==> src/rtl/hsi_hue_warp.sv <==
// hsi_hue_warp: pipelined hue warp for the HSI style path.
// Pulls hues toward an anchor hue (dir=0) or pushes them toward the opposite
// hue anchor+HALF (dir=1). Warp strength ramps in and out one step per frame.
// S and I pass through and stay time-aligned with H. Latency is 2 cycles.
//
// Ports:
//   clk, rst              clock, asynchronous active-low reset
//   iValid, iSof          pixel strobe, first pixel of frame (qualified by iValid)
//   iH, iS, iI            input hue / saturation / intensity
//   cfg_en, cfg_dir       warp enable, direction (sampled on SOF beats only)
//   cfg_anchor, cfg_shift anchor hue, target strength shift (1 = strongest)
//   oValid, oSof          delayed strobes
//   oH, oS, oI            warped hue, delayed saturation / intensity
module hsi_hue_warp #(
   parameter int unsigned HW      = 9,
   parameter int unsigned SW      = 8,
   parameter int unsigned IW      = 8,
   parameter int unsigned HUE_MAX = 360
) (
   input  logic          clk,
   input  logic          rst,
   input  logic          iValid,
   input  logic          iSof,
   input  logic [HW-1:0] iH,
   input  logic [SW-1:0] iS,
   input  logic [IW-1:0] iI,
   input  logic          cfg_en,
   input  logic          cfg_dir,
   input  logic [HW-1:0] cfg_anchor,
   input  logic [2:0]    cfg_shift,
   output logic          oValid,
   output logic          oSof,
   output logic [HW-1:0] oH,
   output logic [SW-1:0] oS,
   output logic [IW-1:0] oI
);

   // One extra bit of headroom for hue arithmetic.
   localparam int unsigned DW = HW + 1;
   localparam logic [DW-1:0] HM   = DW'(HUE_MAX);
   localparam logic [DW-1:0] HALF = DW'(HUE_MAX / 2);
   localparam logic [2:0] S_BYPASS = 3'd7;
   localparam logic [2:0] S_WEAK   = 3'd6;

   typedef enum logic [1:0] {
      ST_OFF,
      ST_IN,
      ST_ACTIVE,
      ST_OUT
   } state_e;

   // ------------------------------------------------------------------
   // Strength FSM registers
   // ------------------------------------------------------------------
   state_e        state_q, state_d;
   logic [2:0]    s_q, s_d;
   logic [2:0]    t_q, t_d;
   logic [HW-1:0] a_q, a_d;
   logic          dir_q, dir_d;

   logic          sof_beat_c;
   logic [HW-1:0] anchor_c;
   logic [2:0]    shift_c;
   logic          cfg_diff_c;
   logic [2:0]    s_step_c;

   assign sof_beat_c = iValid & iSof;

   // Out-of-range anchors fold to hue 0.
   assign anchor_c = (DW'(cfg_anchor) >= HM) ? '0 : cfg_anchor;

   // Shift is clamped to 1..6; 7 is reserved internally for bypass.
   always_comb begin
      shift_c = cfg_shift;
      if (cfg_shift == 3'd0) begin
         shift_c = 3'd1;
      end else if (cfg_shift == 3'd7) begin
         shift_c = S_WEAK;
      end
   end

   // A new anchor or direction needs a full fade-out before it is relatched.
   assign cfg_diff_c = (anchor_c != a_q) || (cfg_dir != dir_q);

   // One strength step toward the requested target.
   always_comb begin
      s_step_c = s_q;
      if (s_q > shift_c) begin
         s_step_c = s_q - 3'd1;
      end else if (s_q < shift_c) begin
         s_step_c = s_q + 3'd1;
      end
   end

   // Next-state logic; only SOF beats advance the FSM.
   always_comb begin
      state_d = state_q;
      s_d     = s_q;
      t_d     = t_q;
      a_d     = a_q;
      dir_d   = dir_q;
      if (sof_beat_c) begin
         case (state_q)
            ST_OFF: begin
               if (cfg_en) begin
                  a_d     = anchor_c;
                  dir_d   = cfg_dir;
                  t_d     = shift_c;
                  s_d     = S_WEAK;
                  state_d = (shift_c == S_WEAK) ? ST_ACTIVE : ST_IN;
               end
            end
            // IN and ACTIVE react identically: in ACTIVE with an unchanged
            // target the step is a no-op and the state stays ACTIVE.
            ST_IN, ST_ACTIVE: begin
               if (!cfg_en || cfg_diff_c) begin
                  s_d     = s_q + 3'd1;
                  state_d = (s_q == S_WEAK) ? ST_OFF : ST_OUT;
               end else begin
                  t_d     = shift_c;
                  s_d     = s_step_c;
                  state_d = (s_step_c == shift_c) ? ST_ACTIVE : ST_IN;
               end
            end
            ST_OUT: begin
               s_d     = s_q + 3'd1;
               state_d = (s_q == S_WEAK) ? ST_OFF : ST_OUT;
            end
            default: begin
               state_d = ST_OFF;
               s_d     = S_BYPASS;
            end
         endcase
      end
   end

   // FSM state register.
   always_ff @(posedge clk or negedge rst) begin
      if (!rst) begin
         state_q <= ST_OFF;
         s_q     <= S_BYPASS;
         t_q     <= '0;
         a_q     <= '0;
         dir_q   <= 1'b0;
      end else begin
         state_q <= state_d;
         s_q     <= s_d;
         t_q     <= t_d;
         a_q     <= a_d;
         dir_q   <= dir_d;
      end
   end

   // ------------------------------------------------------------------
   // Stage 1: hue distance from anchor, using post-update FSM values so
   // the SOF pixel already sees the new strength.
   // ------------------------------------------------------------------
   logic [DW-1:0] h_ext_c, a_ext_c, d_c;
   logic          byp_c;

   assign h_ext_c = DW'(iH);
   assign a_ext_c = DW'(a_d);
   assign d_c     = (h_ext_c >= a_ext_c) ? (h_ext_c - a_ext_c)
                                         : (h_ext_c + HM - a_ext_c);
   assign byp_c   = (s_d == S_BYPASS) || (h_ext_c >= HM);

   logic          v1_q, sof1_q, byp1_q, dir1_q;
   logic [DW-1:0] d1_q;
   logic [2:0]    s1_q;
   logic [HW-1:0] a1_q;
   logic [SW-1:0] sat1_q;
   logic [IW-1:0] int1_q;

   // Bypassed pixels carry the raw hue in the distance register.
   always_ff @(posedge clk or negedge rst) begin
      if (!rst) begin
         v1_q   <= 1'b0;
         sof1_q <= 1'b0;
         byp1_q <= 1'b0;
         dir1_q <= 1'b0;
         d1_q   <= '0;
         s1_q   <= '0;
         a1_q   <= '0;
         sat1_q <= '0;
         int1_q <= '0;
      end else begin
         v1_q   <= iValid;
         sof1_q <= sof_beat_c;
         if (iValid) begin
            byp1_q <= byp_c;
            dir1_q <= dir_d;
            d1_q   <= byp_c ? h_ext_c : d_c;
            s1_q   <= s_d;
            a1_q   <= a_d;
            sat1_q <= iS;
            int1_q <= iI;
         end
      end
   end

   // ------------------------------------------------------------------
   // Stage 2: warp the distance and rotate back onto the wheel.
   // ------------------------------------------------------------------
   logic [DW-1:0] dp_c, sum_c, wrap_c;
   logic [HW-1:0] oh_c;

   always_comb begin
      dp_c = d1_q;
      if (!dir1_q) begin
         if (d1_q <= HALF) begin
            dp_c = d1_q - (d1_q >> s1_q);
         end else begin
            dp_c = d1_q + ((HM - d1_q) >> s1_q);
         end
      end else begin
         if (d1_q <= HALF) begin
            dp_c = d1_q + ((HALF - d1_q) >> s1_q);
         end else begin
            dp_c = d1_q - ((d1_q - HALF) >> s1_q);
         end
      end
      sum_c  = dp_c + DW'(a1_q);
      wrap_c = (sum_c >= HM) ? (sum_c - HM) : sum_c;
      oh_c   = byp1_q ? HW'(d1_q) : HW'(wrap_c);
   end

   logic          ov_q, osof_q;
   logic [HW-1:0] oh_q;
   logic [SW-1:0] os_q;
   logic [IW-1:0] oi_q;

   // Output registers; data holds its last value across gaps.
   always_ff @(posedge clk or negedge rst) begin
      if (!rst) begin
         ov_q   <= 1'b0;
         osof_q <= 1'b0;
         oh_q   <= '0;
         os_q   <= '0;
         oi_q   <= '0;
      end else begin
         ov_q   <= v1_q;
         osof_q <= v1_q & sof1_q;
         if (v1_q) begin
            oh_q <= oh_c;
            os_q <= sat1_q;
            oi_q <= int1_q;
         end
      end
   end

   assign oValid = ov_q;
   assign oSof   = osof_q;
   assign oH     = oh_q;
   assign oS     = os_q;
   assign oI     = oi_q;

endmodule

==> config.mk <==
export PLATFORM = asap7
export DESIGN_NAME = hsi_hue_warp
export DESIGN_NICKNAME = d
export VERILOG_FILES = /design/src/rtl/hsi_hue_warp.sv
export SDC_FILE = /design/constraint.sdc
export NUM_CORES = 1
export LEC_CHECK = 0
export BUFFER_PORTS_ARGS = -buffer_cell BUFx2_ASAP7_75t_R
export CAP_MARGIN = 20
export CORE_UTILIZATION = 30
export CORNER = WC
export DETAILED_ROUTE_END_ITERATION = 8
export GPL_TIMING_DRIVEN = 0
export PLACE_DENSITY = 0.6
export SETUP_SLACK_MARGIN = 40.0
export SLEW_MARGIN = 30
export SYNTH_ARGS = -nofsm -noshare
export SYNTH_HDL_FRONTEND = slang
export SYNTH_SLANG_ARGS = --single-unit
==> constraint.sdc <==
# times in ps, capacitances in fF
create_clock -name clk -period 1680 [get_ports clk]
set_input_delay 84 -clock clk [delete_from_list [all_inputs] [get_ports clk]]
set_output_delay 84 -clock clk [all_outputs]
set_load 10 [all_outputs]
==> results of run 1 <==
==> Yosys cell counts, types with 26 or more instances <==
library cell,count
AND2x2,64
AND3x1,38
AO21x1,101
AOI21x1,28
BUFx2,64
DFFASRHQNx1,84
INVx1,126
NAND2x1,92
NOR2x1,41
OA211x2,42
OA21x2,65
OAI21x1,26
OR3x1,31
XNOR2x2,41
==> metrics by stage <==
step                      std cells  cell area [um2]    util
after floorplan                1169            137.2       -
after global placement         1391            146.7  0.3350
after detailed placement       1393            147.4  0.3366
after CTS                      1411            149.2  0.3407
after global routing           1414            149.4  0.3412
final                          1414            149.4  0.3412
==> final cells by class <==
type,count,area [um2],share of cell area
tie cells,84,3.674,0.02460
clock buffers,10,1.123,0.007516
inverters,127,5.570,0.03729
flip-flops and latches,84,31.84,0.2132
plain buffers,81,6.474,0.04334
clock inverters,5,0.4374,0.002928
multi-input cells,793,89.65,0.6002
repair buffers,76,6.109,0.04090
well taps,154,4.491,0.03006
==> registers in the layout (all words and copies together), names as in the netlist, 2 cells and up <==
register and count:
d1_q 10, a_q 9, s_q 3, a1_q 9
oI 8, state_q 2, oS 8, sat1_q 8
s1_q 3, oH 9, int1_q 8
==> worst max-delay path: cells and delay by family, from the launching register on <==
family | cells | cell delay (ps)
xor gates and xnor gates | 5 | 292
and+or+nand+nor | 4 | 171
AOI/OAI and AO/OA | 10 | 384
buffers and inverters | 7 | 318
DFF | 1 | 120
adders and majority gates | 6 | 290
==> repair_timing <==
action,in CTS,in global routing
hold endpoints to repair,19,3
setup endpoints to repair,0,0
hold buffers,3,3
==> cell families (layout without fill, tap and decap cells) <==
| kind of cell | after synthesis | after routing |
|---|---|---|
| xor+xnor | 69 | 69 |
| other cells | 1 | 84 |
| fa+ha+maj | 36 | 36 |
| simple gates | 335 | 335 |
| flops | 84 | 84 |
| compound gates | 353 | 353 |
| buf+inv | 208 | 299 |
==> worst paths after layout <==
check                           slack [ps]     from  cells after the start   endpoint
worst min register to register          77   sof1_q                      1       oSof
worst min-delay path                    11    iS[7]                      2  sat1_q[7]
min in group asynchronous               19      rst                      3     a_q[1]
worst max register to register          89  d1_q[4]                     32      oH[5]
worst max-delay path                    89  d1_q[4]                     32      oH[5]
max in group asynchronous             1587      rst                      3      oS[7]
==> cells in the final DEF, fill, tap and decap left out, drive strengths merged, types with 14 or more instances in the layout <==
master,count
OA211,42
BUF,167
AOI21,28
INV,132
AND3,38
TIEHI,84
DFFASRHQN,84
XOR2,21
FA,19
AO21,102
OR4,17
OR2,18
MAJ,17
NAND2,92
XNOR2,48
OA21,65
AND4,14
AND2,65
OR3,31
NOR2,41
OAI21,26
==> per-layer routing <==
layer  wire [um]  vias to the layer above  share of wire
M7             0                        -              0
M5            64                        0          0.019
M6             0                        0              0
M2          1310                     5949           0.39
M4           289                       70          0.086
M1             -                     3966              -
M3          1688                      608           0.50
==> key figures, run 1 <==
Synthesis
  • Post-synthesis compound-gate area fraction: 0.3114
  • YS warnings: 1
  • #FFs+latches synth: 84
  • Synth area leaders: DFFASRHQNx1 24%, AO21x1 6.6%, NAND2x1 6.0%, OA21x2 5.0%, XNOR2x2 4.9%
  • Post-synthesis simple-gate area fraction: 0.2304
  • Avg Inst Size Synth: 0.1230 um2
  • Largest family of logic cells by synthesized area: compound AO/OA/AOI/OAI gates
  • Top cell type's share of synthesized area: 0.2384
  • Post-synth top flop: DFFASRHQNx1
  • Synth async-reset ratio: 1.000
  • XOR/XNOR share of the synthesized area: 0.08361
  • Sequential area share after synthesis: 0.2384
  • Mapped cell area: 133.6 um2
  • Post-Syn Instances: 1086
  • Adder-Cell Fraction of Synth Area: 0.04573
  • Leading area contributor after synthesis: DFFASRHQNx1
  • Synth cell types: 46

Critical path
  • Slowest CP cell: DFFASRHQNx1
  • Worst setup EP type: flip-flop
  • Most used cell, CP: FAx1
  • Maximum net fanout on the critical path: 10
  • Worst setup SP type: flip-flop
  • Worst EP required: 1774 ps
  • Arr. time, crit path: 1685 ps
  • Critical path's largest stage delay: 120 ps
  • Setup Crit Path Kind: reg -> reg

Die
  • Core ar.: 437.8 um2
  • Initial Util: 0.3051
  • I/O Pins: 70
  • DIE WIDTH: 23.10 um
  • FP Rows: 77
  • Full die area: 533.7 um2
  • Die height: 23.10 um

Clocking
  • Worst skew pair latency: 100 ps
  • Clk pin slew, worst setup/hold paths: 42 ps
  • CTS max path bufs: 2
  • Post-CTS Setup Bufs: 0
  • CTS tree: done
  • Cts bufs inserted: 9
  • Total clock sinks: 84
  • Cts repair resizes: 0
  • Root buffer cell: BUFx4
  • CTS H-tree lvls: 3

GRT
  • Vias in the first global route: 9322
  • Largest net degree at the start of global routing: 39
  • Total gr overflow: 0
  • First-pass GRT wire length: 5.096 mm
  • GR Layer Usage M2: 0.1751
  • Most Crowded Layer GR: M2
  • Tot GR Track Use: 0.07495
  • Grt M4 use: 0.01709
  • M3 usage: 0.1562

Timing
  • Final worst-path cycle share: 0.9470
  • Clk_skew: 8.505 ps
  • Max-slew violations: 0
  • Actual slew at the worst max-slew pin: 176.6 ps
  • Setup TNS: 0 ps
  • Max_slew headroom: 0.4482
  • Final setup viols: 0
  • RSZ-0062 raised after global routing: no
  • Fin. Hold Viols: 0
  • Worst Hold Slack: 11.35 ps
  • Worst setup margin: 89.06 ps
  • Tmin final: 1591 ps
  • Fmax: 0.6286 GHz

Detailed routing
  • DR WL/cell: 2.371 um
  • Routed WL: 3.353 mm
  • Vias/cell: 7.492
  • DRC Markers: 0
  • First drt pass iteration count: 4
  • Detailed Route Iter0 Violations: 267
  • Via count: 10593
  • Antenna-violating nets left: 0

Run
  • Max Cap Violations: 0

Finish
  • Fillers: 2142
  • Nets@finish: 1318
  • Area grow syn2layout: 11.82%
  • Share of cells above drive strength 1: 0.3698
  • N_diodes: 0

Status
  • Run status: complete, no violations

Place
  • IO Port Bufs: 68
  • Post-DP HPWL: 2.712 mm
  • RePlAce Congestion: 0.5911
  • Setup WS pre-CTS: 109.1 ps

Worst hold path
  • Worst min path class: in -> reg
Power of run 1 is not shown: default switching activity piles up to over one toggle a cycle in this logic, so the estimate is an artifact.
==> inputs of run 2 (changes only) <==
Settings changed: PLACE_DENSITY 0.6 to 0.53, SLEW_MARGIN 30 to 20.
==> run 2 against run 1 <==
Register-to-register slack better by 17 ps. Worst setup slack improved by 17 ps. Count of clock-buffer cells in the layout up 2. Clock skew down 1.0 ps. Die area stayed put. Via count shrank 0.49%. Critical path depth stayed put. Final area increased by 0.20%. Utilization rose by 0.070 points. First-iteration DRC count decreased by 11%. Routed wire length up 2.9%. Non-clock buffer count is 2 higher. Critical path type unchanged. Critical endpoint unchanged.
==> key figures, run 2 (synthesis gave the netlist of run 1 again) <==
Status
  • Run status: complete, no violations (unchanged)

Place
  • Setup WS pre-CTS: 113.0 ps (was 109.1 ps)
  • RePlAce Congestion: 0.5706 (was 0.5911)
  • Post-DP HPWL: 2.765 mm (was 2.712 mm)
  • IO Port Bufs: 68 (unchanged)

Critical path
  • CP bufs+invs: 7 (unchanged)
  • Worst EP required: 1775 ps (was 1774 ps)
  • Slowest CP cell: DFFASRHQNx1 (unchanged)
  • CP top delay family: compound AO/OA/AOI/OAI gates (unchanged)
  • Worst setup EP type: flip-flop (unchanged)
  • Most used cell, CP: FAx1 (unchanged)
  • Maximum net fanout on the critical path: 10 (unchanged)
  • Critical path's largest stage delay: 121 ps (was 120 ps)
  • Setup Crit Path Kind: reg -> reg (unchanged)
  • Worst setup SP type: flip-flop (unchanged)
  • Arr. time, crit path: 1669 ps (was 1685 ps)

Finish
  • Area grow syn2layout: 12.05% (was 11.82%)
  • Most frequent cells in the layout: 140 x BUFx2, 126 x INVx1, 101 x AO21x1 (was 137 x BUFx2, 126 x INVx1, 101 x AO21x1)
  • N_diodes: 0 (unchanged)
  • Max FFs per register: 10 (unchanged)
  • Register with the highest flop count: d1_q (unchanged)
  • Most common cell after layout, fill and taps aside: BUFx2 (unchanged)
  • Share of cells above drive strength 1: 0.3713 (was 0.3698)
  • Nets@finish: 1320 (was 1318)

Clocking
  • Total clock sinks: 84 (unchanged)
  • Root buffer cell: BUFx4 (unchanged)
  • CTS max path bufs: 2 (unchanged)
  • Worst skew pair latency: 101 ps (was 100 ps)
  • CTS H-tree lvls: 3 (unchanged)
  • Clk pin slew, worst setup/hold paths: 42 ps (about the same)
  • Post-CTS Setup Bufs: 0 (unchanged)
  • CTS tree: done (unchanged)
  • Cts bufs inserted: 9 (unchanged)

Die
  • Die height: 23.10 um (unchanged)
  • I/O Pins: 70 (unchanged)
  • Core ar.: 437.8 um2 (unchanged)
  • FP Rows: 77 (unchanged)
  • DIE WIDTH: 23.10 um (unchanged)
  • Initial Util: 0.3051 (unchanged)
  • Full die area: 533.7 um2 (unchanged)

Detailed routing
  • Detailed Route Iter0 Violations: 238 (was 267)
  • Via count: 10541 (was 10593)
  • Routed WL: 3.451 mm (was 3.353 mm)
  • First drt pass iteration count: 4 (unchanged)
  • DR WL/cell: 2.435 um (was 2.371 um)
  • Antenna-violating nets left: 0 (unchanged)
  • DRC Markers: 0 (unchanged)
  • Vias/cell: 7.439 (was 7.492)

GRT
  • Vias in the first global route: 9289 (was 9322)
  • Tot GR Track Use: 0.07773 (was 0.07495)
  • Total gr overflow: 0 (unchanged)
  • First-pass GRT wire length: 5.241 mm (was 5.096 mm)
  • Largest net degree at the start of global routing: 34 (was 39)

Timing
  • Worst Hold Slack: 20.50 ps (was 11.35 ps)
  • Final worst-path cycle share: 0.9370 (was 0.9470)
  • Clk_skew: 7.471 ps (was 8.505 ps)
  • Tmin final: 1574 ps (was 1591 ps)
  • Final setup viols: 0 (unchanged)
  • RSZ-0062 raised after global routing: no (unchanged)
  • Actual slew at the worst max-slew pin: 165.3 ps (was 176.6 ps)
  • Fin. Hold Viols: 0 (unchanged)
  • Setup TNS: 0 ps (unchanged)
  • Max-slew violations: 0 (unchanged)
  • Fmax: 0.6353 GHz (was 0.6286 GHz)
  • Max_slew headroom: 0.4835 (was 0.4482)
  • Worst setup margin: 105.8 ps (was 89.06 ps)

Worst hold path
  • Worst min path class: in -> reg (unchanged)

Run
  • Max Cap Violations: 0 (unchanged)
run 2: cell types whose count changed in the layout (fill, tap and decap cells not counted), sizes merged:
cell  previous run  this run
INV            132       131
BUF            167       171
run 2: through the flow:
step / util / area [um2] / std cells
after floorplan: - / 137.2 / 1169
after global placement: 0.3350 / 146.7 / 1391
after detailed placement: 0.3365 / 147.3 / 1393
after CTS: 0.3409 / 149.2 / 1411
after global routing: 0.3419 / 149.7 / 1417
final: 0.3419 / 149.7 / 1417
run 2: timing repair:
item | CTS | global route
endpoints found under the hold margin | 26 | 8
gates resized for setup | 0 | 0
hold buffers | 2 | 6
run 2: path summary, 6_finish.rpt:
check / from / slack (ps) / cells after the start / to
min in group asynchronous: rst / 29 / 3 / sat1_q[4]
max reg2reg: d1_q[4] / 106 / 32 / oH[5]
max in group asynchronous: rst / 1536 / 4 / s_q[0]
min: cfg_dir / 21 / 2 / dir_q
min reg2reg: sof1_q / 74 / 1 / oSof
max: d1_q[4] / 106 / 32 / oH[5]
run 2: layer usage:
metal / vias up / GRT usage / wire length, um
M4: 68 / 0.01323 / 201
M2: 6014 / 0.1877 / 1445
M5: 0 / 0.01569 / 69
M7: - / 0 / 0
M6: 0 / 0 / 0
M3: 487 / 0.1597 / 1735
M1: 3972 / - / -
run 2: area by class of cell:
class	instances	area (um2)
plain buffers	81	6.474
clock buffers	12	1.371
clock inverters	4	0.3791
fillers	2201	288.2
inverters	127	5.570
multi-input cells	793	89.65
flip-flops and latches	84	31.84
well taps	154	4.491
tie cells	84	3.674
repair buffers	78	6.226
Power of run 2 is left out for the same reason.
==> inputs of run 3 (changes only) <==
Settings changed: CORE_UTILIZATION 30 to 55, PLACE_DENSITY 0.53 to 0.8.
==> run 3 against run 2 <==
Final area decreased by 0.75%. Global-route usage up 4.0 points. Routed wire length down 14%.
==> key figures, run 3 (synthesis gave the netlist of run 1 again) <==
Die
  • Full die area: 309.2 um2 (was 533.7 um2)
  • Core ar.: 239.3 um2 (was 437.8 um2)
  • I/O Pins: 70 (unchanged)
  • Die height: 17.58 um (was 23.10 um)
  • FP Rows: 57 (was 77)
  • DIE WIDTH: 17.58 um (was 23.10 um)
  • Initial Util: 0.5581 (was 0.3051)

Clocking
  • Root buffer cell: BUFx4 (unchanged)
  • Worst skew pair latency: 95 ps (was 101 ps)
  • CTS max path bufs: 2 (unchanged)
  • Cts bufs inserted: 9 (unchanged)
  • Clk pin slew, worst setup/hold paths: 40 ps (was 42 ps)
  • CTS H-tree lvls: 3 (unchanged)
  • Total clock sinks: 84 (unchanged)
  • CTS tree: done (unchanged)

Detailed routing
  • Antenna-violating nets left: 0 (unchanged)
  • Routed WL: 2.981 mm (was 3.451 mm)
  • Vias/cell: 7.779 (was 7.439)
  • DRC Markers: 0 (unchanged)
  • First drt pass iteration count: 4 (unchanged)
  • DR WL M4: 373 um (was 201 um)
  • Detailed Route Iter0 Violations: 320 (was 238)
  • Via count: 10688 (was 10541)
  • DR WL M3: 1.505 mm (was 1.735 mm)
  • Wl on M2: 1.046 mm (was 1.445 mm)
  • DR WL/cell: 2.170 um (was 2.435 um)

Critical path
  • Setup Crit Path Kind: reg -> reg (unchanged)
  • Arr. time, crit path: 1671 ps (was 1669 ps)
  • Most used cell, CP: FAx1 (unchanged)
  • Worst setup SP type: flip-flop (unchanged)
  • Slowest CP cell: DFFASRHQNx1 (unchanged)
  • Critical path's largest stage delay: 127 ps (was 121 ps)
  • Maximum net fanout on the critical path: 10 (unchanged)
  • Worst EP required: 1768 ps (was 1775 ps)
  • Worst setup EP type: flip-flop (unchanged)

GRT
  • Total gr overflow: 0 (unchanged)
  • First-pass GRT wire length: 4.701 mm (was 5.241 mm)
  • Largest net degree at the start of global routing: 41 (was 34)
  • Vias in the first global route: 9523 (was 9289)
  • Tot GR Track Use: 0.1179 (was 0.07773)

Place
  • IO Port Bufs: 68 (unchanged)
  • Placed cell areas: 146.2 um2 (was 147.3 um2)
  • RePlAce Congestion: 0.6137 (was 0.5706)
  • Post-DP HPWL: 2.407 mm (was 2.765 mm)

Finish
  • Nets@finish: 1317 (was 1320)
  • Area grow syn2layout: 11.21% (was 12.05%)
  • Fillers: 1317 (was 2201)
  • Most common cell after layout, fill and taps aside: BUFx2 (unchanged)
  • Register with the highest flop count: d1_q (unchanged)
  • Cell area after layout: 148.6 um2 (was 149.7 um2)
  • N_diodes: 0 (unchanged)
  • Max FFs per register: 10 (unchanged)
  • Most frequent cells in the layout: 136 x BUFx2, 125 x INVx1, 101 x AO21x1 (was 140 x BUFx2, 126 x INVx1, 101 x AO21x1)
  • Share of cells above drive strength 1: 0.3706 (was 0.3713)

Timing
  • Final worst-path cycle share: 0.9423 (was 0.9370)
  • Tmin final: 1583 ps (was 1574 ps)
  • Actual slew at the worst max-slew pin: 187.0 ps (was 165.3 ps)
  • Fin. Hold Viols: 0 (unchanged)
  • Setup TNS: 0 ps (unchanged)
  • Clk_skew: 6.500 ps (was 7.471 ps)
  • Max_slew headroom: 0.4158 (was 0.4835)
  • Fmax: 0.6317 GHz (was 0.6353 GHz)
  • Max-slew violations: 0 (unchanged)
  • Final setup viols: 0 (unchanged)
  • RSZ-0062 raised after global routing: no (unchanged)
  • Worst Hold Slack: 11.97 ps (was 20.50 ps)

Run
  • Max Cap Violations: 0 (unchanged)

Status
  • Run status: complete, no violations (unchanged)

Worst hold path
  • Worst min path class: in -> reg (unchanged)
-- run 3: cell count changes in the layout (fill, tap and decap cells not counted) --
cell	change
BUFx10	+2
BUFx2	-4
INVx1	-1
INVx2	+1
INVx4	-1
-- run 3: what timing repair did --
item,in CTS,in global routing
hold buffers,4,0
endpoints found under the hold margin,8,0
setup buffers,0,1
gates resized for setup,0,1
endpoints found under the setup margin,0,5
-- run 3: stage by stage --
step           setup slack, ps  instances  utilization
6_report                 96.93       1374       0.6207
4_1_cts                  81.93       1373       0.6203
2_1_floorplan            256.7       1169            -
3_5_place_dp             93.08       1353       0.6107
3_3_place_gp             102.5       1351       0.6079
5_1_grt                  41.03       1374       0.6207
-- run 3: final timing paths --
path | to | slack [ps] | cells past startpoint | start
worst max-delay path | oH[5] | 97 | 32 | d1_q[4]
worst min-delay path | sat1_q[7] | 12 | 2 | iS[7]
worst max register to register | oH[5] | 97 | 32 | d1_q[4]
worst min register to register | oSof | 68 | 1 | sof1_q
max in group asynchronous | oH[5] | 1516 | 5 | rst
min in group asynchronous | a_q[4] | 27 | 3 | rst
-- run 3: routing by layer --
layer	GRT usage	vias up	part of all wire
M6	0	0	0
M1	-	3965	-
M7	0	-	0
M5	0.01793	0	0.018
M2	0.2884	5870	0.35
M3	0.2427	790	0.50
M4	0.02553	63	0.13
-- run 3: layout make-up --
| class | instances | area, um2 | area share |
|---|---|---|---|
| multi-input combinational | 793 | 89.65 | 0.6035 |
| buffer | 81 | 6.474 | 0.04358 |
| clock buffer | 13 | 1.706 | 0.01148 |
| tie | 84 | 3.674 | 0.02473 |
| tap | 114 | 3.324 | 0.02238 |
| inverter | 127 | 5.584 | 0.03759 |
| clock inverter | 3 | 0.2916 | 0.001963 |
| sequential | 84 | 31.84 | 0.2143 |
| timing repair buffer | 75 | 6.007 | 0.04044 |
-- run 3: worst max-delay path, delay by kind of cell, from the launching register on --
family,cells,cell delay (ps)
DFF,1,127
adders and majority gates,6,287
and+or+nand+nor,4,173
AOI/OAI and AO/OA,10,386
buffers and inverters,7,308
xor gates and xnor gates,5,282
Power of run 3 is left out for the same reason.
